[src/rtl/uart_frame_parser.sv]
// -----------------------------------------------------------------------------
// uart_frame_parser
//
// Purpose:
//   Sits behind a UART receiver and extracts framed packets of the form
//     SYNC, LEN, LEN payload bytes, CHECKSUM
//   The checksum is the 8-bit sum of LEN and all payload bytes. Payloads are
//   buffered and only streamed out once the checksum has been confirmed, so a
//   consumer never sees bytes from a corrupt frame. Framing problems are
//   reported as one-cycle error pulses.
//
// Ports:
//   clk           in   system clock
//   rst_n         in   asynchronous active-low reset
//   byte_valid    in   one-cycle strobe from the UART receiver (no backpressure)
//   byte_in[7:0]  in   received byte, meaningful when byte_valid=1
//   out_valid     out  payload byte available
//   out_ready     in   consumer ready
//   out_data[7:0] out  payload byte
//   out_last      out  final payload byte of the frame
//   err_len       out  pulse: LEN was 0 or above MAX_LEN
//   err_checksum  out  pulse: checksum mismatch
//   err_timeout   out  pulse: mid-frame silence exceeded the timeout
//   err_overrun   out  pulse: byte arrived (and was dropped) while draining
//   frame_count   out  good-frame counter, wraps at 2^16
//
// Handshake: a payload byte transfers on every rising clk edge where
// out_valid && out_ready. Once out_valid is raised, out_data/out_last stay
// stable and out_valid stays high until that transfer happens.
// -----------------------------------------------------------------------------
module uart_frame_parser #(
    parameter int         INPUT_CLOCK_FREQ = 100_000_000,
    parameter int         BAUD_RATE        = 9600,
    parameter int         TIMEOUT_BITS     = 20,
    parameter logic [7:0] SYNC_BYTE        = 8'hA5,
    parameter int         MAX_LEN          = 16
) (
    input  logic        clk,
    input  logic        rst_n,
    input  logic        byte_valid,
    input  logic [7:0]  byte_in,
    output logic        out_valid,
    input  logic        out_ready,
    output logic [7:0]  out_data,
    output logic        out_last,
    output logic        err_len,
    output logic        err_checksum,
    output logic        err_timeout,
    output logic        err_overrun,
    output logic [15:0] frame_count
);

    localparam int TIMEOUT_CYCLES = (INPUT_CLOCK_FREQ / BAUD_RATE) * TIMEOUT_BITS;
    localparam int TW             = (TIMEOUT_CYCLES > 1) ? $clog2(TIMEOUT_CYCLES) : 1;
    localparam int IW             = $clog2(MAX_LEN + 1);
    // Buffer is sized to the full index range so idx+1 lookahead reads are
    // always in bounds.
    localparam int DEPTH          = 1 << IW;
    localparam logic [TW-1:0] TO_LAST   = TW'(TIMEOUT_CYCLES - 1);
    localparam logic [7:0]    MAX_LEN_B = 8'(MAX_LEN);

    typedef enum logic [2:0] {
        S_HUNT    = 3'd0,
        S_LEN     = 3'd1,
        S_PAYLOAD = 3'd2,
        S_CSUM    = 3'd3,
        S_DRAIN   = 3'd4
    } state_t;

    state_t        r_state, w_state_nxt;
    logic [IW-1:0] r_len, w_len_nxt;
    logic [IW-1:0] r_idx, w_idx_nxt;
    logic [7:0]    r_sum, w_sum_nxt;
    logic [TW-1:0] r_to_cnt, w_to_cnt_nxt;
    logic          r_out_valid, w_out_valid_nxt;
    logic [7:0]    r_out_data, w_out_data_nxt;
    logic          r_out_last, w_out_last_nxt;
    logic          r_err_len, w_err_len_nxt;
    logic          r_err_checksum, w_err_checksum_nxt;
    logic          r_err_timeout, w_err_timeout_nxt;
    logic          r_err_overrun, w_err_overrun_nxt;
    logic [15:0]   r_frame_count, w_frame_count_nxt;

    logic          w_buf_we;
    logic [IW-1:0] w_idx_inc;
    logic          w_in_frame;
    logic [7:0]    r_buf [0:DEPTH-1];

    assign w_idx_inc  = r_idx + 1'b1;
    assign w_in_frame = (r_state == S_LEN) || (r_state == S_PAYLOAD) || (r_state == S_CSUM);

    // Payload storage; contents are don't-care after reset, so no reset here.
    always_ff @(posedge clk) begin
        if (w_buf_we) begin
            r_buf[r_idx] <= byte_in;
        end
    end

    always_ff @(posedge clk or negedge rst_n) begin
        if (!rst_n) begin
            r_state        <= S_HUNT;
            r_len          <= '0;
            r_idx          <= '0;
            r_sum          <= '0;
            r_to_cnt       <= '0;
            r_out_valid    <= 1'b0;
            r_out_data     <= '0;
            r_out_last     <= 1'b0;
            r_err_len      <= 1'b0;
            r_err_checksum <= 1'b0;
            r_err_timeout  <= 1'b0;
            r_err_overrun  <= 1'b0;
            r_frame_count  <= '0;
        end else begin
            r_state        <= w_state_nxt;
            r_len          <= w_len_nxt;
            r_idx          <= w_idx_nxt;
            r_sum          <= w_sum_nxt;
            r_to_cnt       <= w_to_cnt_nxt;
            r_out_valid    <= w_out_valid_nxt;
            r_out_data     <= w_out_data_nxt;
            r_out_last     <= w_out_last_nxt;
            r_err_len      <= w_err_len_nxt;
            r_err_checksum <= w_err_checksum_nxt;
            r_err_timeout  <= w_err_timeout_nxt;
            r_err_overrun  <= w_err_overrun_nxt;
            r_frame_count  <= w_frame_count_nxt;
        end
    end

    always_comb begin
        w_state_nxt        = r_state;
        w_len_nxt          = r_len;
        w_idx_nxt          = r_idx;
        w_sum_nxt          = r_sum;
        w_to_cnt_nxt       = r_to_cnt;
        w_out_valid_nxt    = r_out_valid;
        w_out_data_nxt     = r_out_data;
        w_out_last_nxt     = r_out_last;
        w_err_len_nxt      = 1'b0;
        w_err_checksum_nxt = 1'b0;
        w_err_timeout_nxt  = 1'b0;
        w_err_overrun_nxt  = 1'b0;
        w_frame_count_nxt  = r_frame_count;
        w_buf_we           = 1'b0;

        // Inter-byte silence tracking while a frame is being collected. A byte
        // on the expiry cycle takes priority and is handled in the case below.
        if (w_in_frame && !byte_valid) begin
            if (r_to_cnt == TO_LAST) begin
                w_err_timeout_nxt = 1'b1;
                w_state_nxt       = S_HUNT;
                w_to_cnt_nxt      = '0;
            end else begin
                w_to_cnt_nxt = r_to_cnt + 1'b1;
            end
        end

        case (r_state)
            S_HUNT: begin
                if (byte_valid && (byte_in == SYNC_BYTE)) begin
                    w_state_nxt  = S_LEN;
                    w_to_cnt_nxt = '0;
                end
            end

            S_LEN: begin
                if (byte_valid) begin
                    w_to_cnt_nxt = '0;
                    if ((byte_in == 8'd0) || (byte_in > MAX_LEN_B)) begin
                        w_err_len_nxt = 1'b1;
                        w_state_nxt   = S_HUNT;
                    end else begin
                        w_len_nxt   = byte_in[IW-1:0];
                        w_sum_nxt   = byte_in;
                        w_idx_nxt   = '0;
                        w_state_nxt = S_PAYLOAD;
                    end
                end
            end

            S_PAYLOAD: begin
                if (byte_valid) begin
                    w_to_cnt_nxt = '0;
                    w_buf_we     = 1'b1;
                    w_sum_nxt    = r_sum + byte_in;
                    w_idx_nxt    = w_idx_inc;
                    if (w_idx_inc == r_len) begin
                        w_state_nxt = S_CSUM;
                    end
                end
            end

            S_CSUM: begin
                if (byte_valid) begin
                    w_to_cnt_nxt = '0;
                    if (byte_in == r_sum) begin
                        // Present the first payload byte straight away.
                        w_frame_count_nxt = r_frame_count + 16'd1;
                        w_idx_nxt         = '0;
                        w_out_valid_nxt   = 1'b1;
                        w_out_data_nxt    = r_buf[0];
                        w_out_last_nxt    = (r_len == IW'(1));
                        w_state_nxt       = S_DRAIN;
                    end else begin
                        w_err_checksum_nxt = 1'b1;
                        w_state_nxt        = S_HUNT;
                    end
                end
            end

            S_DRAIN: begin
                // No capture while draining: every incoming byte is lost.
                if (byte_valid) begin
                    w_err_overrun_nxt = 1'b1;
                end
                if (r_out_valid && out_ready) begin
                    if (r_out_last) begin
                        w_out_valid_nxt = 1'b0;
                        w_out_last_nxt  = 1'b0;
                        w_state_nxt     = S_HUNT;
                    end else begin
                        w_idx_nxt      = w_idx_inc;
                        w_out_data_nxt = r_buf[w_idx_inc];
                        w_out_last_nxt = (w_idx_inc == (r_len - 1'b1));
                    end
                end
            end

            default: begin
                w_state_nxt = S_HUNT;
            end
        endcase
    end

    assign out_valid    = r_out_valid;
    assign out_data     = r_out_data;
    assign out_last     = r_out_last;
    assign err_len      = r_err_len;
    assign err_checksum = r_err_checksum;
    assign err_timeout  = r_err_timeout;
    assign err_overrun  = r_err_overrun;
    assign frame_count  = r_frame_count;

endmodule

[config.mk]
export PLATFORM = asap7
export DESIGN_NAME = uart_frame_parser
export DESIGN_NICKNAME = d
export VERILOG_FILES = /design/src/rtl/uart_frame_parser.sv
export SDC_FILE = /design/constraint.sdc
export NUM_CORES = 1
export LEC_CHECK = 0
export ABC_AREA = 1
export BUFFER_PORTS_ARGS = -buffer_cell BUFx4_ASAP7_75t_R
export CAP_MARGIN = 20
export CORE_MARGIN = 1.2
export CORE_UTILIZATION = 45
export CORNER = WC
export CTS_CLUSTER_SIZE = 30
export DETAILED_ROUTE_END_ITERATION = 8
export GPL_ROUTABILITY_DRIVEN = 0
export PLACE_DENSITY = 0.61
export SYNTH_ARGS = -nofsm -noshare
export SYNTH_HDL_FRONTEND = slang
export SYNTH_SLANG_ARGS = --single-unit
[constraint.sdc]
# times in ps, capacitances in fF
create_clock -name clk -period 989 [get_ports clk]
set_clock_uncertainty 5 [all_clocks]
set_input_delay 49.45 -clock clk [delete_from_list [all_inputs] [get_ports clk]]
set_output_delay 49.45 -clock clk [all_outputs]
set_load 1 [all_outputs]
[asap7_excerpts/config.mk]
# From asap7/config.mk (excerpt)
# The design's config.mk overrides what is set with ?=.
export DONT_USE_CELLS          = *x1p*_ASAP7* *xp*_ASAP7*
export DONT_USE_CELLS          += SDF* ICG*
export MIN_ROUTING_LAYER       ?= M2
export MIN_CLK_ROUTING_LAYER   ?= M4
export MAX_ROUTING_LAYER       ?= M7
[asap7_excerpts/tech.lef]
# From asap7/lef/asap7_tech_1x_201209.lef (excerpt)
LAYER M1
  TYPE ROUTING ;
  DIRECTION VERTICAL ;
  PITCH 0.036 ;
  WIDTH 0.018 ;
END M1
LAYER M2
  TYPE ROUTING ;
  DIRECTION HORIZONTAL ;
  WIDTH 0.018 ;
  PITCH 0.045 0.036 ;
END M2
LAYER M3
  TYPE ROUTING ;
  DIRECTION VERTICAL ;
  PITCH 0.036 ;
  WIDTH 0.018 ;
END M3
LAYER M4
  TYPE ROUTING ;
  DIRECTION HORIZONTAL ;
  PITCH 0.048 ;
  WIDTH 0.024 ;
END M4
LAYER M5
  TYPE ROUTING ;
  DIRECTION VERTICAL ;
  PITCH 0.048 ;
  WIDTH 0.024 ;
END M5
LAYER M6
  TYPE ROUTING ;
  DIRECTION HORIZONTAL ;
  PITCH 0.064 ;
  WIDTH 0.032 ;
END M6
LAYER M7
  TYPE ROUTING ;
  DIRECTION VERTICAL ;
  PITCH 0.064 ;
  WIDTH 0.032 ;
  TYPE ROUTING ;
  DIRECTION VERTICAL ;
END M7
# From asap7/lef/asap7sc7p5t_28_R_1x_220121a.lef (excerpt)
SITE asap7sc7p5t
  CLASS CORE ;
  SIZE 0.054 BY 0.270 ;
END asap7sc7p5t
[asap7_excerpts/setRC.tcl]
# From asap7/setRC.tcl (excerpt)
# kohm/um and fF/um, for estimates until the routed wires are extracted.
set_layer_rc -layer M2 -resistance 4.62311E-02 -capacitance 1.84542E-01
set_layer_rc -layer M3 -resistance 3.63251E-02 -capacitance 1.53955E-01
set_layer_rc -layer M4 -resistance 2.03083E-02 -capacitance 1.89434E-01
set_layer_rc -layer M5 -resistance 1.93005E-02 -capacitance 1.71593E-01
set_layer_rc -layer M6 -resistance 1.18619E-02 -capacitance 1.76146E-01
set_layer_rc -layer M7 -resistance 1.25311E-02 -capacitance 1.47030E-01
set_wire_rc -signal -resistance 3.23151E-02 -capacitance 1.73323E-01
set_wire_rc -clock -resistance 5.13971E-02 -capacitance 1.44549E-01
[asap7_excerpts/cells.lib]
/* Excerpt of the cell library that the flow read, with its values unchanged. It holds, for a
   selection of cell families, the type with the most total area after synthesis (run 1). It also
   covers part of the worst setup path after synthesis (run 1). Some of that path's arcs have their
   delay table, in full. Of an arc's conditions, only those that set its delay on the path are kept.
   The other tables are samples, cut to their first index points. All files have the units and
   conditions of the first. Everything else is left out. */
/* asap7/lib/NLDM/asap7sc7p5t_AO_RVT_SS_nldm_211120.lib.gz */
library (asap7sc7p5t_AO_RVT_SS_nldm_211120) {
  delay_model : table_lookup;
  capacitive_load_unit (1,ff);
  leakage_power_unit : "1pW";
  time_unit : "1ps";
  voltage_unit : "1V";
  nom_temperature : 100;
  nom_voltage : 0.63;
  operating_conditions (PVT_0P63V_100C) {
    process : 1;
    temperature : 100;
    voltage : 0.63;
  }
  lu_table_template (delay_template_7x7_x1) {
    variable_1 : input_net_transition;
    variable_2 : total_output_net_capacitance;
  }
  cell (AO21x1_ASAP7_75t_R) {
    area : 0.08748;
    pin (Y) {
      direction : output;
      function : "(A1 * A2) + (B)";
      timing () {
        related_pin : "B";
        timing_sense : positive_unate;
        timing_type : combinational;
        when : "(!A1 * A2)";
        cell_fall (delay_template_7x7_x1) {
          index_1 ("5, 10, 20, 40, 80, 160, 320");
          index_2 ("0.72, 1.44, 2.88, 5.76, 11.52, 23.04, 46.08");
          values ( \
            "31.2939, 35.9284, 43.8623, 58.3496, 86.4216, 142.189, 253.517", \
            "32.5565, 37.1781, 45.1118, 59.6041, 87.6796, 143.442, 254.774", \
            "34.9007, 39.5338, 47.4676, 61.9615, 90.0488, 145.816, 257.153", \
            "39.6074, 44.2429, 52.202, 66.7101, 94.7986, 150.574, 261.908", \
            "46.4002, 51.3717, 59.6695, 74.382, 102.516, 158.295, 269.628", \
            "56.1711, 61.4026, 69.9784, 84.9869, 113.421, 169.265, 280.581", \
            "69.7435, 75.4813, 84.6152, 100.108, 128.731, 184.926, 296.471" \
          );
        }
      }
    }
    pin (A1) {
      direction : input;
      capacitance : 0.514506;
      rise_capacitance : 0.514506;
      fall_capacitance : 0.50706;
    }
    pin (A2) {
      direction : input;
      capacitance : 0.528252;
      rise_capacitance : 0.528014;
      fall_capacitance : 0.528252;
    }
    pin (B) {
      direction : input;
      capacitance : 0.529141;
      rise_capacitance : 0.525341;
      fall_capacitance : 0.529141;
    }
  }
  cell (AOI21x1_ASAP7_75t_R) {
    area : 0.11664;
    leakage_power () {
      value : 1808.77;
    }
    pin (Y) {
      direction : output;
      function : "(!A1 * !B) + (!A2 * !B)";
    }
    pin (A1) {
      direction : input;
      capacitance : 1.02945;
      rise_capacitance : 1.02081;
      fall_capacitance : 1.02945;
    }
    pin (A2) {
      direction : input;
      capacitance : 0.885352;
      rise_capacitance : 0.885352;
      fall_capacitance : 0.883103;
    }
    pin (B) {
      direction : input;
      capacitance : 1.06635;
      rise_capacitance : 1.06635;
      fall_capacitance : 1.06424;
    }
  }
}
/* asap7/lib/NLDM/asap7sc7p5t_OA_RVT_SS_nldm_211120.lib.gz */
library (asap7sc7p5t_OA_RVT_SS_nldm_211120) {
  lu_table_template (delay_template_7x7_x1) {
    variable_1 : input_net_transition;
    variable_2 : total_output_net_capacitance;
  }
  cell (OA21x2_ASAP7_75t_R) {
    area : 0.10206;
    leakage_power () {
      value : 2495.68;
    }
    pin (Y) {
      direction : output;
      function : "(A1 * B) + (A2 * B)";
    }
    pin (A1) {
      direction : input;
      capacitance : 0.513005;
      rise_capacitance : 0.508331;
      fall_capacitance : 0.513005;
    }
    pin (A2) {
      direction : input;
      capacitance : 0.542924;
      rise_capacitance : 0.542924;
      fall_capacitance : 0.542145;
    }
    pin (B) {
      direction : input;
      capacitance : 0.531608;
      rise_capacitance : 0.531608;
      fall_capacitance : 0.525547;
    }
  }
  cell (OAI21x1_ASAP7_75t_R) {
    area : 0.11664;
    pin (Y) {
      direction : output;
      function : "(!A1 * !A2) + (!B)";
      timing () {
        related_pin : "A1";
        timing_sense : negative_unate;
        timing_type : combinational;
        cell_rise (delay_template_7x7_x1) {
          index_1 ("5, 10, 20, 40, 80, 160, 320");
          index_2 ("0.72, 1.44, 2.88, 5.76, 11.52, 23.04, 46.08");
          values ( \
            "15.1121, 19.7883, 28.9971, 47.2945, 83.7666, 156.639, 302.286", \
            "16.5229, 21.1769, 30.4519, 48.7132, 85.1922, 158.079, 303.734", \
            "19.5484, 24.2141, 33.5061, 51.8059, 88.3018, 161.168, 306.681", \
            "24.8917, 30.4295, 39.6214, 58.0573, 94.6198, 167.424, 312.977", \
            "31.8561, 39.0261, 51.4414, 71.398, 107.616, 180.421, 324.972", \
            "40.9658, 50.5657, 66.8712, 93.0214, 134.208, 206.731, 351.596", \
            "53.2179, 65.57, 86.8311, 121.583, 175.307, 259.489, 403.246" \
          );
        }
      }
    }
    pin (A1) {
      direction : input;
      capacitance : 1.02824;
      rise_capacitance : 1.02824;
      fall_capacitance : 1.01848;
    }
    pin (A2) {
      direction : input;
      capacitance : 0.874367;
      rise_capacitance : 0.874367;
      fall_capacitance : 0.872499;
    }
    pin (B) {
      direction : input;
      capacitance : 1.16756;
      rise_capacitance : 1.16664;
      fall_capacitance : 1.16756;
    }
  }
}
/* asap7/lib/NLDM/asap7sc7p5t_SEQ_RVT_SS_nldm_220123.lib */
library (asap7sc7p5t_SEQ_RVT_SS_nldm_220123) {
  power_lut_template (passive_power_template_7x1) {
    variable_1 : input_transition_time;
  }
  cell (DFFHQNx1_ASAP7_75t_R) {
    area : 0.2916;
    leakage_power () {
      value : 3148.24;
    }
    pin (QN) {
      direction : output;
      function : "IQN";
    }
    pin (CLK) {
      direction : input;
      capacitance : 0.446638;
      rise_capacitance : 0.446567;
      fall_capacitance : 0.446638;
      internal_power () {
        when : "(!D * !QN)";
        fall_power (passive_power_template_7x1) {
          index_1 ("5, 10, 20");
          values ( \
            "0.451302, 0.449199, 0.445102" \
          );
        }
      }
    }
    pin (D) {
      direction : input;
      capacitance : 0.524726;
      rise_capacitance : 0.524726;
      fall_capacitance : 0.518657;
    }
    ff (IQN,IQNN) {
      clocked_on : "CLK";
      next_state : "!D";
    }
  }
}
/* asap7/lib/NLDM/asap7sc7p5t_SIMPLE_RVT_SS_nldm_211120.lib.gz */
library (asap7sc7p5t_SIMPLE_RVT_SS_nldm_211120) {
  lu_table_template (delay_template_7x7_x1) {
    variable_1 : input_net_transition;
    variable_2 : total_output_net_capacitance;
  }
  power_lut_template (power_template_7x7_x1) {
    variable_1 : input_transition_time;
    variable_2 : total_output_net_capacitance;
  }
  cell (MAJx2_ASAP7_75t_R) {
    area : 0.13122;
    pin (Y) {
      direction : output;
      function : "(A * B) + (A * C) + (B * C)";
      timing () {
        related_pin : "C";
        timing_sense : positive_unate;
        timing_type : combinational;
        when : "(!A * B)";
        cell_fall (delay_template_7x7_x1) {
          index_1 ("5, 10, 20, 40, 80, 160, 320");
          index_2 ("1.44, 2.88, 5.76, 11.52, 23.04, 46.08, 92.16");
          values ( \
            "40.892, 46.3358, 55.2101, 70.5393, 99.1305, 155.212, 266.898", \
            "42.5983, 48.054, 56.9269, 72.2497, 100.85, 156.93, 268.613", \
            "45.5792, 51.0205, 59.9099, 75.2304, 103.833, 159.921, 271.606", \
            "50.9122, 56.3438, 65.2047, 80.5372, 109.147, 165.239, 276.917", \
            "59.708, 65.3224, 74.3325, 89.5988, 118.186, 174.247, 285.928", \
            "71.9974, 77.8851, 87.4384, 103.326, 132.225, 188.419, 300.038", \
            "87.7974, 94.3095, 104.759, 121.036, 150.263, 206.916, 318.54" \
          );
        }
      }
    }
    pin (A) {
      direction : input;
      capacitance : 0.55588;
      rise_capacitance : 0.555594;
      fall_capacitance : 0.55588;
    }
    pin (B) {
      direction : input;
      capacitance : 1.04623;
      rise_capacitance : 1.03783;
      fall_capacitance : 1.04623;
    }
    pin (C) {
      direction : input;
      capacitance : 0.882621;
      rise_capacitance : 0.882621;
      fall_capacitance : 0.880914;
    }
  }
  cell (NAND2x1_ASAP7_75t_R) {
    area : 0.08748;
    leakage_power () {
      value : 1019.9;
    }
    pin (Y) {
      direction : output;
      function : "(!A) + (!B)";
    }
    pin (A) {
      direction : input;
      capacitance : 0.924899;
      rise_capacitance : 0.924899;
      fall_capacitance : 0.89242;
    }
    pin (B) {
      direction : input;
      capacitance : 0.924444;
      rise_capacitance : 0.924352;
      fall_capacitance : 0.924444;
    }
  }
  cell (NOR2x1_ASAP7_75t_R) {
    area : 0.08748;
    leakage_power () {
      value : 1352.53;
    }
    pin (Y) {
      direction : output;
      function : "(!A * !B)";
      internal_power () {
        related_pin : "B";
        rise_power (power_template_7x7_x1) {
          index_1 ("5, 10");
          index_2 ("0.72, 1.44, 2.88");
          values ( \
            "0.179063, 0.181669, 0.1831", \
            "0.174262, 0.177388, 0.180003" \
          );
        }
      }
    }
    pin (A) {
      direction : input;
      capacitance : 0.940205;
      rise_capacitance : 0.913092;
      fall_capacitance : 0.940205;
    }
    pin (B) {
      direction : input;
      capacitance : 0.955654;
      rise_capacitance : 0.955654;
      fall_capacitance : 0.953931;
    }
  }
}
* Cells and area after synthesis (run 1), for the excerpt's cell types
** Cells by type
- DFFHQNx1 :: number 256, area 74.650 µm²
- NOR2x1 :: number 344, area 30.093 µm²
- NAND2x1 :: number 277, area 24.232 µm²
- OA21x2 :: number 222, area 22.657 µm²
- AOI21x1 :: number 108, area 12.597 µm²
- OAI21x1 :: number 63, area 7.348 µm²
- AO21x1 :: number 74, area 6.474 µm²
- MAJx2 :: number 2, area 0.262 µm²
- types not in the excerpt (34) :: number 673, area 92.437 µm²
- all cells :: number 2019, area 270.751 µm²

* Slew, load and delay along the worst setup path after synthesis (run 1)
Ideal clock, no wire load.
** Launch
- Kind :: flip-flop to flip-flop
- Launch clock arrival :: 0.0 ps
** Arcs
- DFFASRHQNx1 :: timing arc CLK->QN, edges rise->rise, input transition 0.0 ps, load 2.35 fF, arc delay 90.2 ps
- NOR2x1 :: timing arc A->Y, edges rise->fall, input transition 54.6 ps, load 1.40 fF, arc delay 31.9 ps
- FAx1 :: timing arc CI->CON, edges fall->rise, input transition 31.4 ps, load 0.58 fF, arc delay 33.7 ps
- INVx1 :: timing arc A->Y, edges rise->fall, input transition 53.5 ps, load 2.28 fF, arc delay 32.0 ps
- MAJx2 :: timing arc C->Y, edges fall->fall, input transition 34.8 ps, load 0.56 fF, arc delay 46.2 ps
- MAJx2 :: timing arc A->Y, edges fall->fall, input transition 14.8 ps, load 1.40 fF, arc delay 41.7 ps
- FAx1 :: timing arc CI->CON, edges fall->rise, input transition 18.9 ps, load 1.92 fF, arc delay 47.5 ps
- FAx1 :: timing arc CI->SN, edges rise->rise, input transition 86.9 ps, load 0.91 fF, arc delay 79.1 ps
- NOR2x1 :: timing arc A->Y, edges rise->fall, input transition 71.1 ps, load 0.53 fF, arc delay 29.0 ps
- AO21x1 :: timing arc B->Y, edges fall->fall, input transition 29.2 ps, load 1.02 fF, arc delay 39.0 ps
- OAI21x1 :: timing arc A1->Y, edges fall->rise, input transition 20.1 ps, load 0.53 fF, arc delay 18.3 ps
** At the end point
- Arrival :: 488.5 ps
- Data required time :: 946.7 ps
- Slack :: 458.2 ps

==> results of run 1 <==
area by class of cell:
type / instances / area (sq um)
Clock buffer: 32 / 8.325
Clock inverter: 6 / 1.050
Fill cell: 2944 / 314.7
Inverter: 127 / 5.861
Multi-Input combinational cell: 1410 / 148.8
Sequential cell: 325 / 100.8
Tap cell: 180 / 5.249
Tie cell: 69 / 3.018
Timing Repair Buffer: 69 / 6.619
through the flow:
| step | util [%] | area [sq um] | std cells | hold WS [ps] |
|---|---|---|---|---|
| 2_1_floorplan | - | 273.7 | 2087 | 16.20 |
| 3_3_place_gp | 45.39 | 269.8 | 2173 | 80.50 |
| 3_5_place_dp | 45.39 | 269.8 | 2173 | 80.65 |
| 4_1_cts | 47.07 | 279.8 | 2218 | 2.675 |
| 5_1_grt | 47.07 | 279.8 | 2218 | 2.424 |
| 6_report | 47.07 | 279.8 | 2218 | 5.620 |
worst max-delay path by stage:
stage / start / cells after the start / slack, ps / to
global placement: r_idx[1] / 9 / 276 / out_data[4]
floorplan: r_sum[0] / 10 / 458 / r_sum[5]
detailed placement: r_idx[1] / 9 / 263 / out_data[4]
global route: r_idx[0] / 9 / 229 / out_data[7]
CTS: r_idx[1] / 9 / 258 / out_data[4]
finish: r_idx[0] / 9 / 250 / out_data[4]
power by group:
| part | total [mW] | internal, mW | switching (mW) |
|---|---|---|---|
| logic | 0.554 | 0.189 | 0.362 |
| registers | 0.346 | 0.325 | 0.0207 |
| clock network | 0.256 | 0.141 | 0.115 |
| total | 1.16 | 0.655 | 0.498 |
critical path, delay by kind of cell, from the launching register on:
| family | cells | cell delay (ps) |
|---|---|---|
| AND/OR/NAND/NOR | 1 | 124 |
| flip-flops | 1 | 161 |
| buffers and inverters | 2 | 238 |
| AO/OA/AOI/OAI | 6 | 169 |
cell usage after synthesis, drive strengths merged (3+ instances only):
cell type,count,share of area (%)
INV,127,2.2
BUF,156,5.6
AO21,74,2.4
OR2,3,0.097
OA21,222,8.4
AND2,19,0.61
AOI21,108,4.7
NOR2,356,12
AND3,27,1.2
DFFHQN,256,28
NAND2,283,9.3
OR3,42,1.4
XNOR2,7,0.41
XOR2,28,1.7
AND4,5,0.19
DFFASRHQN,69,9.7
NAND3,16,1.0
NOR3,129,7.7
AOI22,16,0.86
OAI21,63,2.7
FA,4,0.30
registers in the layout (all words and copies together), names as in the netlist, 3 cells and up:
signal	count
r_buf	256
r_to_cnt	18
frame_count	16
out_data	8
r_sum	8
r_idx	5
r_len	5
r_state	3
metal layers:
metal	routed length, um	GRT usage, %	up-vias	part of all wire, %
M3	2595	17.51	670	48
M7	0	0	-	0
M6	0	0	0	0
M4	360	1.294	53	6.7
M5	69	0.8969	0	1.3
M1	-	-	6454	-
M2	2363	23.05	9472	44
cell families after synthesis:
| kind of cell | after synthesis | synth area share [%] |
|---|---|---|
| AOI/OAI and AO/OA | 487 | 19.22 |
| xor gates and xnor gates | 35 | 2.073 |
| buffers and inverters | 283 | 7.776 |
| and+or+nand+nor | 882 | 33.28 |
| DFF | 325 | 37.23 |
| adders and majority gates | 6 | 0.3985 |
| other | 1 | 0.01616 |
placed cells by master, fill, tap and decap left out, drive strengths merged, types with 19 or more instances in the layout:
cell       netlist  final
NOR2           356    356
NAND2          283    283
DFFHQN         256    256
OA21           222    222
INV            127    131
NOR3           129    129
AOI21          108    108
BUF            156    101
AO21            74     74
DFFASRHQN       69     69
TIEHI            1     69
OAI21           63     63
OR3             42     42
XOR2            28     28
AND3            27     27
AND2            19     19
==> impl_metrics.yaml, run 1 <==
status:
  status: "completed"
hold_path:
  hold_class: "in -> reg"
  whs_endpoint: "r_buf[28][6]"
  hp-start: "byte_in[6]"
  hold_depth: 2
floorplan:
  core_sq_um: 594.4
  initial_utilization_pct: 45.55
  die_h_um: 26.93
  fp.dieW_um: 26.93
  pin_count: 42
  dieArea_sq_um: 725.1
  rows: 90
route:
  drt_wl_total_mm: 5.389
  postRouteAntennaNets: 0
  drtPass1Iterations: 5
  vias_per_cell: 7.506
  wl_per_cell_um: 2.430
  remaining_drc_errors: 0
  drt_iter0_markers: 373
  num_vias: 16650
setup_path:
  crit_path_start_kind: "register"
  rrSetupSlack_ps: 250
  arrival_ps: 850
  crit_slowest_cell: "DFFASRHQNx1"
  worstReg2RegStart: "r_idx[0]"
  end_kind: "register"
  r2r_end: "out_data[4]"
  critical_path.max_stage_delay_ps: 161
  reg2reg_depth: 9
  crit_path_cell_trace: "INVx3 -> BUFx2 -> NOR2x1 -> AOI22x1 -> AOI21x1 -> OAI21x1 -> AOI21x1 -> OAI21x1 -> AOI21x1"
  critPathMaxFanout: 22
  cpMostUsedCell: "AOI21x1"
  critPathKind: "reg -> reg"
  critPathRequiredTime_ps: 1099
clock_network:
  clk_pin_slew_ps: 24
  cts_root_buf: "BUFx8"
  cts_tree: "done"
  cts_buffers: 21
  cts_htree_levels: 1
  postCtsSetupBuffers: 0
  postCtsHoldBufs: 7
  clk_path_buf_depth: 3
  numClockSinks: 325
  clock_latency_ps: 133
synth:
  syn_avg_cell_area_sq_um: 0.1341
  ys_warn_count: 1
  syn_inst: 2019
  synth_ff_type: "DFFHQNx1"
  netlist_area_sq_um: 270.8
  synth-seq-cells: 325
  synth_cell_type_count: 42
  ys_seq_area_share_pct: 37.23
  synthArstFlopShare_pct: 21.23
global_route:
  grt_max_degree: 40
  overflow: 0
  grt_pass1_vias: 14640
  grt_pass1_wl_mm: 8.277
  grt_usage_pct: 8.799
sta:
  setup_viol: 0
  tightest_slew_ps: 269.8
  rsz0062_at_grt: "no"
  maxSlewHeadroom_pct: 15.68
  finalCriticalPeriod_ps: 739.4
  finalSetupTns_ps: 0
  fmax_ghz: 1.352
  fin_crit_sh_pct: 74.77
  drv_slew: 0
  worst_slack_ps: 249.6
  hold_viol: 0
pwr:
  peakVddDrop_mv: 2.035
  total_power_mw: 1.157
  leakagePower_nw: 3510
  powerDensity_nw_per_um2: 4134
final_layout:
  nets: 2039
  drive_gt1_share_pct: 21.05
  antennaDiodeCount: 0
  area_growth_pct: 3.333
place:
  dp_hpwl_mm: 3.630
  place_ws_ps: 263.4
  io_buffers: 41
run:
  max_cap_viol_count: 0
Power figures use the tool's default switching activity.
==> run 2, diff against run 1 <==
--- a/config.mk
+++ b/config.mk
@@ -5,7 +5,7 @@
 export SDC_FILE = /design/constraint.sdc
 export NUM_CORES = 1
 export LEC_CHECK = 0
-export ABC_AREA = 1
+export ABC_AREA = 0
 export BUFFER_PORTS_ARGS = -buffer_cell BUFx4_ASAP7_75t_R
 export CAP_MARGIN = 20
 export CORE_MARGIN = 1.2
@@ -14,7 +14,7 @@
 export CTS_CLUSTER_SIZE = 30
 export DETAILED_ROUTE_END_ITERATION = 8
 export GPL_ROUTABILITY_DRIVEN = 0
-export PLACE_DENSITY = 0.61
+export PLACE_DENSITY = 0.63
 export SYNTH_ARGS = -nofsm -noshare
 export SYNTH_HDL_FRONTEND = slang
 export SYNTH_SLANG_ARGS = --single-unit
==> constraint.sdc (replaced) <==
# times in ps, capacitances in fF
create_clock -name clk -period 601 [get_ports clk]
set_clock_uncertainty 5 [all_clocks]
set_input_delay 30.05 -clock clk [delete_from_list [all_inputs] [get_ports clk]]
set_output_delay 30.05 -clock clk [all_outputs]
set_load 1 [all_outputs]
==> impl_metrics.yaml, run 2 <==
global_route:
  grt_pass1_wl_mm: 7.651
  grt_usage_pct: 9.226
  grt_max_degree: 70
  grt_pass1_vias: 13720
  overflow: 0
final_layout:
  regMostFlops: "r_buf"
  fill_cells: 2498
  drive_gt1_share_pct: 22.79
  largest_register_ffs: 256
  antennaDiodeCount: 0
  nets: 1832
  postLayoutCellArea_sq_um: 250.2
  area_growth_pct: 7.229
  finalCoreUtilization_pct: 49.23
  layout_common_cells: "318 x AO21x1, 256 x DFFHQNx1, 213 x NOR2x1"
  final_common_cell: "AO21x1"
route:
  drt_iter0_markers: 405
  postRouteAntennaNets: 0
  drt_wl_total_mm: 5.007
  num_vias: 15620
  vias_per_cell: 7.828
  drtPass1Iterations: 4
  wl_per_cell_um: 2.509
  remaining_drc_errors: 0
synth:
  synth_cell_type_count: 39
  yosys.area_share.simple_pct: 25.84
  synth-seq-cells: 325
  yosysMostFrequentCell: "AO21x1"
  synth_top_area_share_pct: 31.99
  synth_ff_type: "DFFHQNx1"
  synth_compound_area_share_pct: 21.24
  synth_comb_area_leader: "simple AND/OR/NAND/NOR gates"
  netlist_area_sq_um: 233.4
  synth_common_cells: "318 x AO21x1, 256 x DFFHQNx1, 213 x NOR2x1"
  ys_warn_count: 1
  synthAdderAreaFrac_pct: 0.5748
  synthArstFlopShare_pct: 21.23
  netlist_top_cells_area: "DFFHQNx1 32%, AO21x1 12%, DFFASRHQNx1 11%"
  synth_xor_xnor_area_share_pct: 2.893
  syn_avg_cell_area_sq_um: 0.1327
  ys_seq_area_share_pct: 43.20
  synth_top_cell_by_area: "DFFHQNx1"
  syn_inst: 1758
floorplan:
  rows: 83
  fp.dieW_um: 25.17
  initial_utilization_pct: 45.91
  core_sq_um: 508.3
  pin_count: 42
  die_h_um: 25.17
  dieArea_sq_um: 633.6
setup_path:
  critPathKind: "reg -> reg"
  startpoint: "r_sum[0]"
  critPathRequiredTime_ps: 695
  crit_path_start_kind: "register"
  arrival_ps: 686
  worstReg2RegStart: "r_sum[0]"
  end_kind: "register"
  reg2reg_depth: 12
  critPathMaxFanout: 3
place:
  dp_hpwl_mm: 3.193
  place_ws_ps: 4.677
  placed_area_sq_um: 239.7
  io_buffers: 41
clock_network:
  cts_root_buf: "BUFx8"
  numClockSinks: 325
  cts_tree: "done"
  clock_latency_ps: 132
  cts_buffers: 20
  cts_htree_levels: 1
  clk_pin_slew_ps: 24
  clk_path_buf_depth: 3
sta:
  hold_viol: 0
  rsz0062_at_grt: "yes"
  worst_slack_ps: 8.689
  finalCriticalPeriod_ps: 592.3
  fin_crit_sh_pct: 98.55
  fmax_ghz: 1.688
  drv_slew: 0
  setup_viol: 0
  tightest_slew_ps: 247.3
  maxSlewHeadroom_pct: 22.72
hold_path:
  hp-start: "byte_in[5]"
  hold_class: "in -> reg"
  hold_depth: 3
pwr:
  powerDensity_nw_per_um2: 3779
  leakagePower_nw: 3271
  peakVddDrop_mv: 2.174
status:
  status: "completed"
run:
  max_cap_viol_count: 0
==> run 2: cell types whose count changed in the layout (fill, tap and decap cells not counted), moves of 23 or more <==
cell / previous run / this run
AOI211x1: 2 / 25
INVx1: 114 / 74
AOI21x1: 108 / 10
NAND2x1: 277 / 77
NOR3x1: 127 / 1
OR4x1: 0 / 32
BUFx2: 18 / 55
AND2x2: 19 / 131
OAI21x1: 63 / 14
AND3x1: 20 / 131
NOR2x1: 344 / 213
OA21x2: 222 / 51
AND4x1: 5 / 31
AO21x1: 74 / 318
==> run 2: area by class of cell <==
| class | count | area [sq um] | share of cell area, % |
|---|---|---|---|
| Clock buffer | 27 | 8.281 | 3.310 |
| Clock inverter | 9 | 1.079 | 0.4312 |
| Inverter | 77 | 3.426 | 1.369 |
| Multi-Input combinational cell | 1203 | 118.0 | 47.14 |
| Sequential cell | 325 | 100.8 | 40.29 |
| Tap cell | 166 | 4.841 | 1.935 |
| Tie cell | 69 | 3.018 | 1.206 |
| Timing Repair Buffer | 120 | 10.82 | 4.324 |
==> run 2: kinds of logic after synthesis <==
group | after synthesis
buffers and inverters | 229
AO/OA/AOI/OAI | 481
other | 1
flip-flops | 325
AND/OR/NAND/NOR | 672
XOR/XNOR | 42
adder cells (fa/ha/maj) | 8
==> run 2: path summary, 6_finish.rpt <==
check                                  endpoint  slack [ps]
max in group asynchronous              out_last         514
worst max register to register         r_sum[5]           9
worst min-delay path               r_buf[29][5]           4
worst min register to register     r_buf[20][6]          85
min in group asynchronous       frame_count[10]          12
worst max-delay path                   r_sum[5]           9
==> run 2: routing by layer <==
metal / wire [um] / vias to the layer above / part of all wire (%) / GRT usage, %
M7: 0 / - / 0 / 0
M6: 0 / 0 / 0 / 0
M5: 74 / 0 / 1.5 / 1.315
M4: 478 / 58 / 9.5 / 1.659
M3: 2282 / 849 / 46 / 17.57
M2: 2172 / 8697 / 43 / 24.45
M1: - / 6020 / - / -
==> run 2: timing repair <==
action,CTS,global route
endpoints found under the setup margin,1,3
endpoints found under the hold margin,107,0
setup buffers,0,3
hold buffers,12,0
pin swaps,0,6
==> run 2: metrics by stage <==
step           instances  total power, mW  setup TNS (ps)  hold WS [ps]
6_report            1996           0.9455               0         4.152
2_1_floorplan       1826           0.5236          -13.70        -3.198
3_3_place_gp        1945           0.5336               0         81.41
5_1_grt             1996           0.9680          -24.33         1.157
3_5_place_dp        1945           0.5337               0         81.79
4_1_cts             1993           0.9505          -4.727        0.8332
==> run 2: critical path, stage by stage (launching register included) <==
cell and delay [ps]:
DFFASRHQNx1 88, INVx1 20, AND2x2 34, FAx1 31, INVx1 28, MAJx2 47, MAJx2 45, FAx1 45
BUFx3 48, FAx1 73, NAND2x1 20, OA211x2 58, AOI21x1 19
==> run 2: report_power, final <==
group	switching (mW)	leakage (nW)	total, mW	internal (mW)
sequential	0.00301	1000	0.474	0.470
clock	0.187	195	0.425	0.238
combinational	0.0306	2070	0.0459	0.0132
total	0.221	3270	0.945	0.721
==> run 3, diff against run 2 <==
--- a/config.mk
+++ b/config.mk
@@ -9,12 +9,13 @@
 export BUFFER_PORTS_ARGS = -buffer_cell BUFx4_ASAP7_75t_R
 export CAP_MARGIN = 20
 export CORE_MARGIN = 1.2
-export CORE_UTILIZATION = 45
+export CORE_UTILIZATION = 50
 export CORNER = WC
 export CTS_CLUSTER_SIZE = 30
 export DETAILED_ROUTE_END_ITERATION = 8
 export GPL_ROUTABILITY_DRIVEN = 0
-export PLACE_DENSITY = 0.63
+export HOLD_SLACK_MARGIN = 2.0
+export PLACE_DENSITY = 0.69
 export SYNTH_ARGS = -nofsm -noshare
 export SYNTH_HDL_FRONTEND = slang
 export SYNTH_SLANG_ARGS = --single-unit
==> impl_metrics.yaml, run 3 (same netlist as run 2, synthesis figures left out) <==
setup_path:
  crit_path_start_kind: "register"
  r2r_end: "r_sum[7]"
  worstReg2RegStart: "r_sum[0]"
  arrival_ps: 686
  end_kind: "register"
  rrSetupSlack_ps: 13
  reg2reg_depth: 12
  critPathKind: "reg -> reg"
  startpoint: "r_sum[0]"
  critPathMaxFanout: 2
  critPathRequiredTime_ps: 700
status:
  status: "completed"
floorplan:
  die_h_um: 24.00
  initial_utilization_pct: 50.78
  fp.dieW_um: 24.00
  core_sq_um: 459.6
  pin_count: 42
  rows: 79
  dieArea_sq_um: 576.1
final_layout:
  finalNonFillerCells: 1980
  drive_gt1_share_pct: 22.50
  fill_cells: 2339
  area_growth_pct: 6.079
  regMostFlops: "r_buf"
  antennaDiodeCount: 0
  layout_common_cells: "318 x AO21x1, 256 x DFFHQNx1, 213 x NOR2x1"
  final_common_cell: "AO21x1"
  finalCoreUtilization_pct: 53.86
  largest_register_ffs: 256
  nets: 1826
pwr:
  leakagePower_nw: 3205
  powerDensity_nw_per_um2: 3554
  peakVddDrop_mv: 3.372
  total_power_uw: 879.8
sta:
  fin_crit_sh_pct: 97.76
  tightest_slew_ps: 244.6
  finalCriticalPeriod_ps: 587.6
  fmax_ghz: 1.702
  maxSlewHeadroom_pct: 23.57
  rsz0062_at_grt: "yes"
  hold_viol: 0
  drv_slew: 0
  setup_viol: 0
clock_network:
  clk_path_buf_depth: 3
  numClockSinks: 325
  cts_buffers: 19
  clk_pin_slew_ps: 26
  clock_latency_ps: 131
  cts_htree_levels: 1
  cts_root_buf: "BUFx8"
  cts_tree: "done"
global_route:
  grt_pass1_wl_mm: 7.457
  grt_max_degree: 52
  overflow: 0
  grt_usage_pct: 9.721
  grt_pass1_vias: 13740
route:
  vias_per_cell: 7.881
  remaining_drc_errors: 0
  postRouteAntennaNets: 0
  wl_m3_mm: 2.259
  wl_m2_mm: 1.993
  drt_iter0_markers: 324
  dr_wl_m4_um: 474
  num_vias: 15610
  drtPass1Iterations: 4
  wl_per_cell_um: 2.420
  drt_wl_total_mm: 4.792
place:
  dp_cells: 1929
  dp_hpwl_mm: 3.093
  io_buffers: 41
hold_path:
  hold_class: "in -> async"
run:
  max_cap_viol_count: 0
==> run 3: cell count changes in the layout (fill, tap and decap cells not counted), sizes merged <==
cell and change:
BUF -6, INV -2
==> run 3: repair_timing <==
action | CTS | global route
setup buffers | 2 | 0
pin swaps | 5 | 4
endpoints found under the setup margin | 2 | 3
hold endpoints to repair | 99 | 0
hold buffers | 16 | 0
==> run 3: worst max-delay path by stage <==
stage                     endpoint  cells past startpoint
after global routing      r_sum[7]                     12
after detailed placement  r_sum[7]                     12
final                     r_sum[7]                     12
after CTS                 r_sum[7]                     12
after floorplan           r_sum[7]                     12
after global placement    r_sum[7]                     12
==> run 3: report_power, final <==
group | internal, mW | switching (mW)
Sequential | 0.471 | 0.00290
Clock | 0.182 | 0.178
Combinational | 0.0130 | 0.0304
==> run 3: cell type report <==
cell class,count,area [sq um],area share [%]
clock inverter,7,0.9623,0.3887
timing repair buffer,115,10.21,4.123
tap,158,4.607,1.861
multi-input combinational,1203,118.0,47.67
sequential,325,100.8,40.72
clock buffer,26,6.488,2.621
tie,69,3.018,1.219
inverter,77,3.441,1.390
==> run 3: routing by layer <==
metal | vias to the layer above | GRT usage [%] | share of wire (%)
M1 | 6005 | - | -
M2 | 8766 | 25.46 | 42
M6 | 0 | 0 | 0
M5 | 0 | 1.328 | 1.3
M3 | 794 | 18.97 | 47
M7 | - | 0 | 0
M4 | 40 | 1.602 | 9.9
==> run 3: critical path, stage by stage, from the launching register on <==
cell and delay (ps):
DFFASRHQNx1 94, INVx2 19, AND2x4 30, FAx1 34, INVx1 25, MAJx2 42, MAJx2 42, FAx1 56
MAJx2 53, MAJx2 35, XNOR2x2 55, OA211x2 52, AOI21x1 19
==> run 3: metrics by stage <==
step	setup WS [ps]	hold WS [ps]	area, sq um	TNS (ps)
CTS	-4.436	2.092	247.5	-4.436
global placement	-5.574	74.36	238.6	-5.574
finish	13.43	6.841	247.5	0
detailed placement	-10.29	76.64	238.6	-14.39
global route	-2.754	3.501	247.5	-2.997
floorplan	-13.70	-3.198	236.3	-13.70
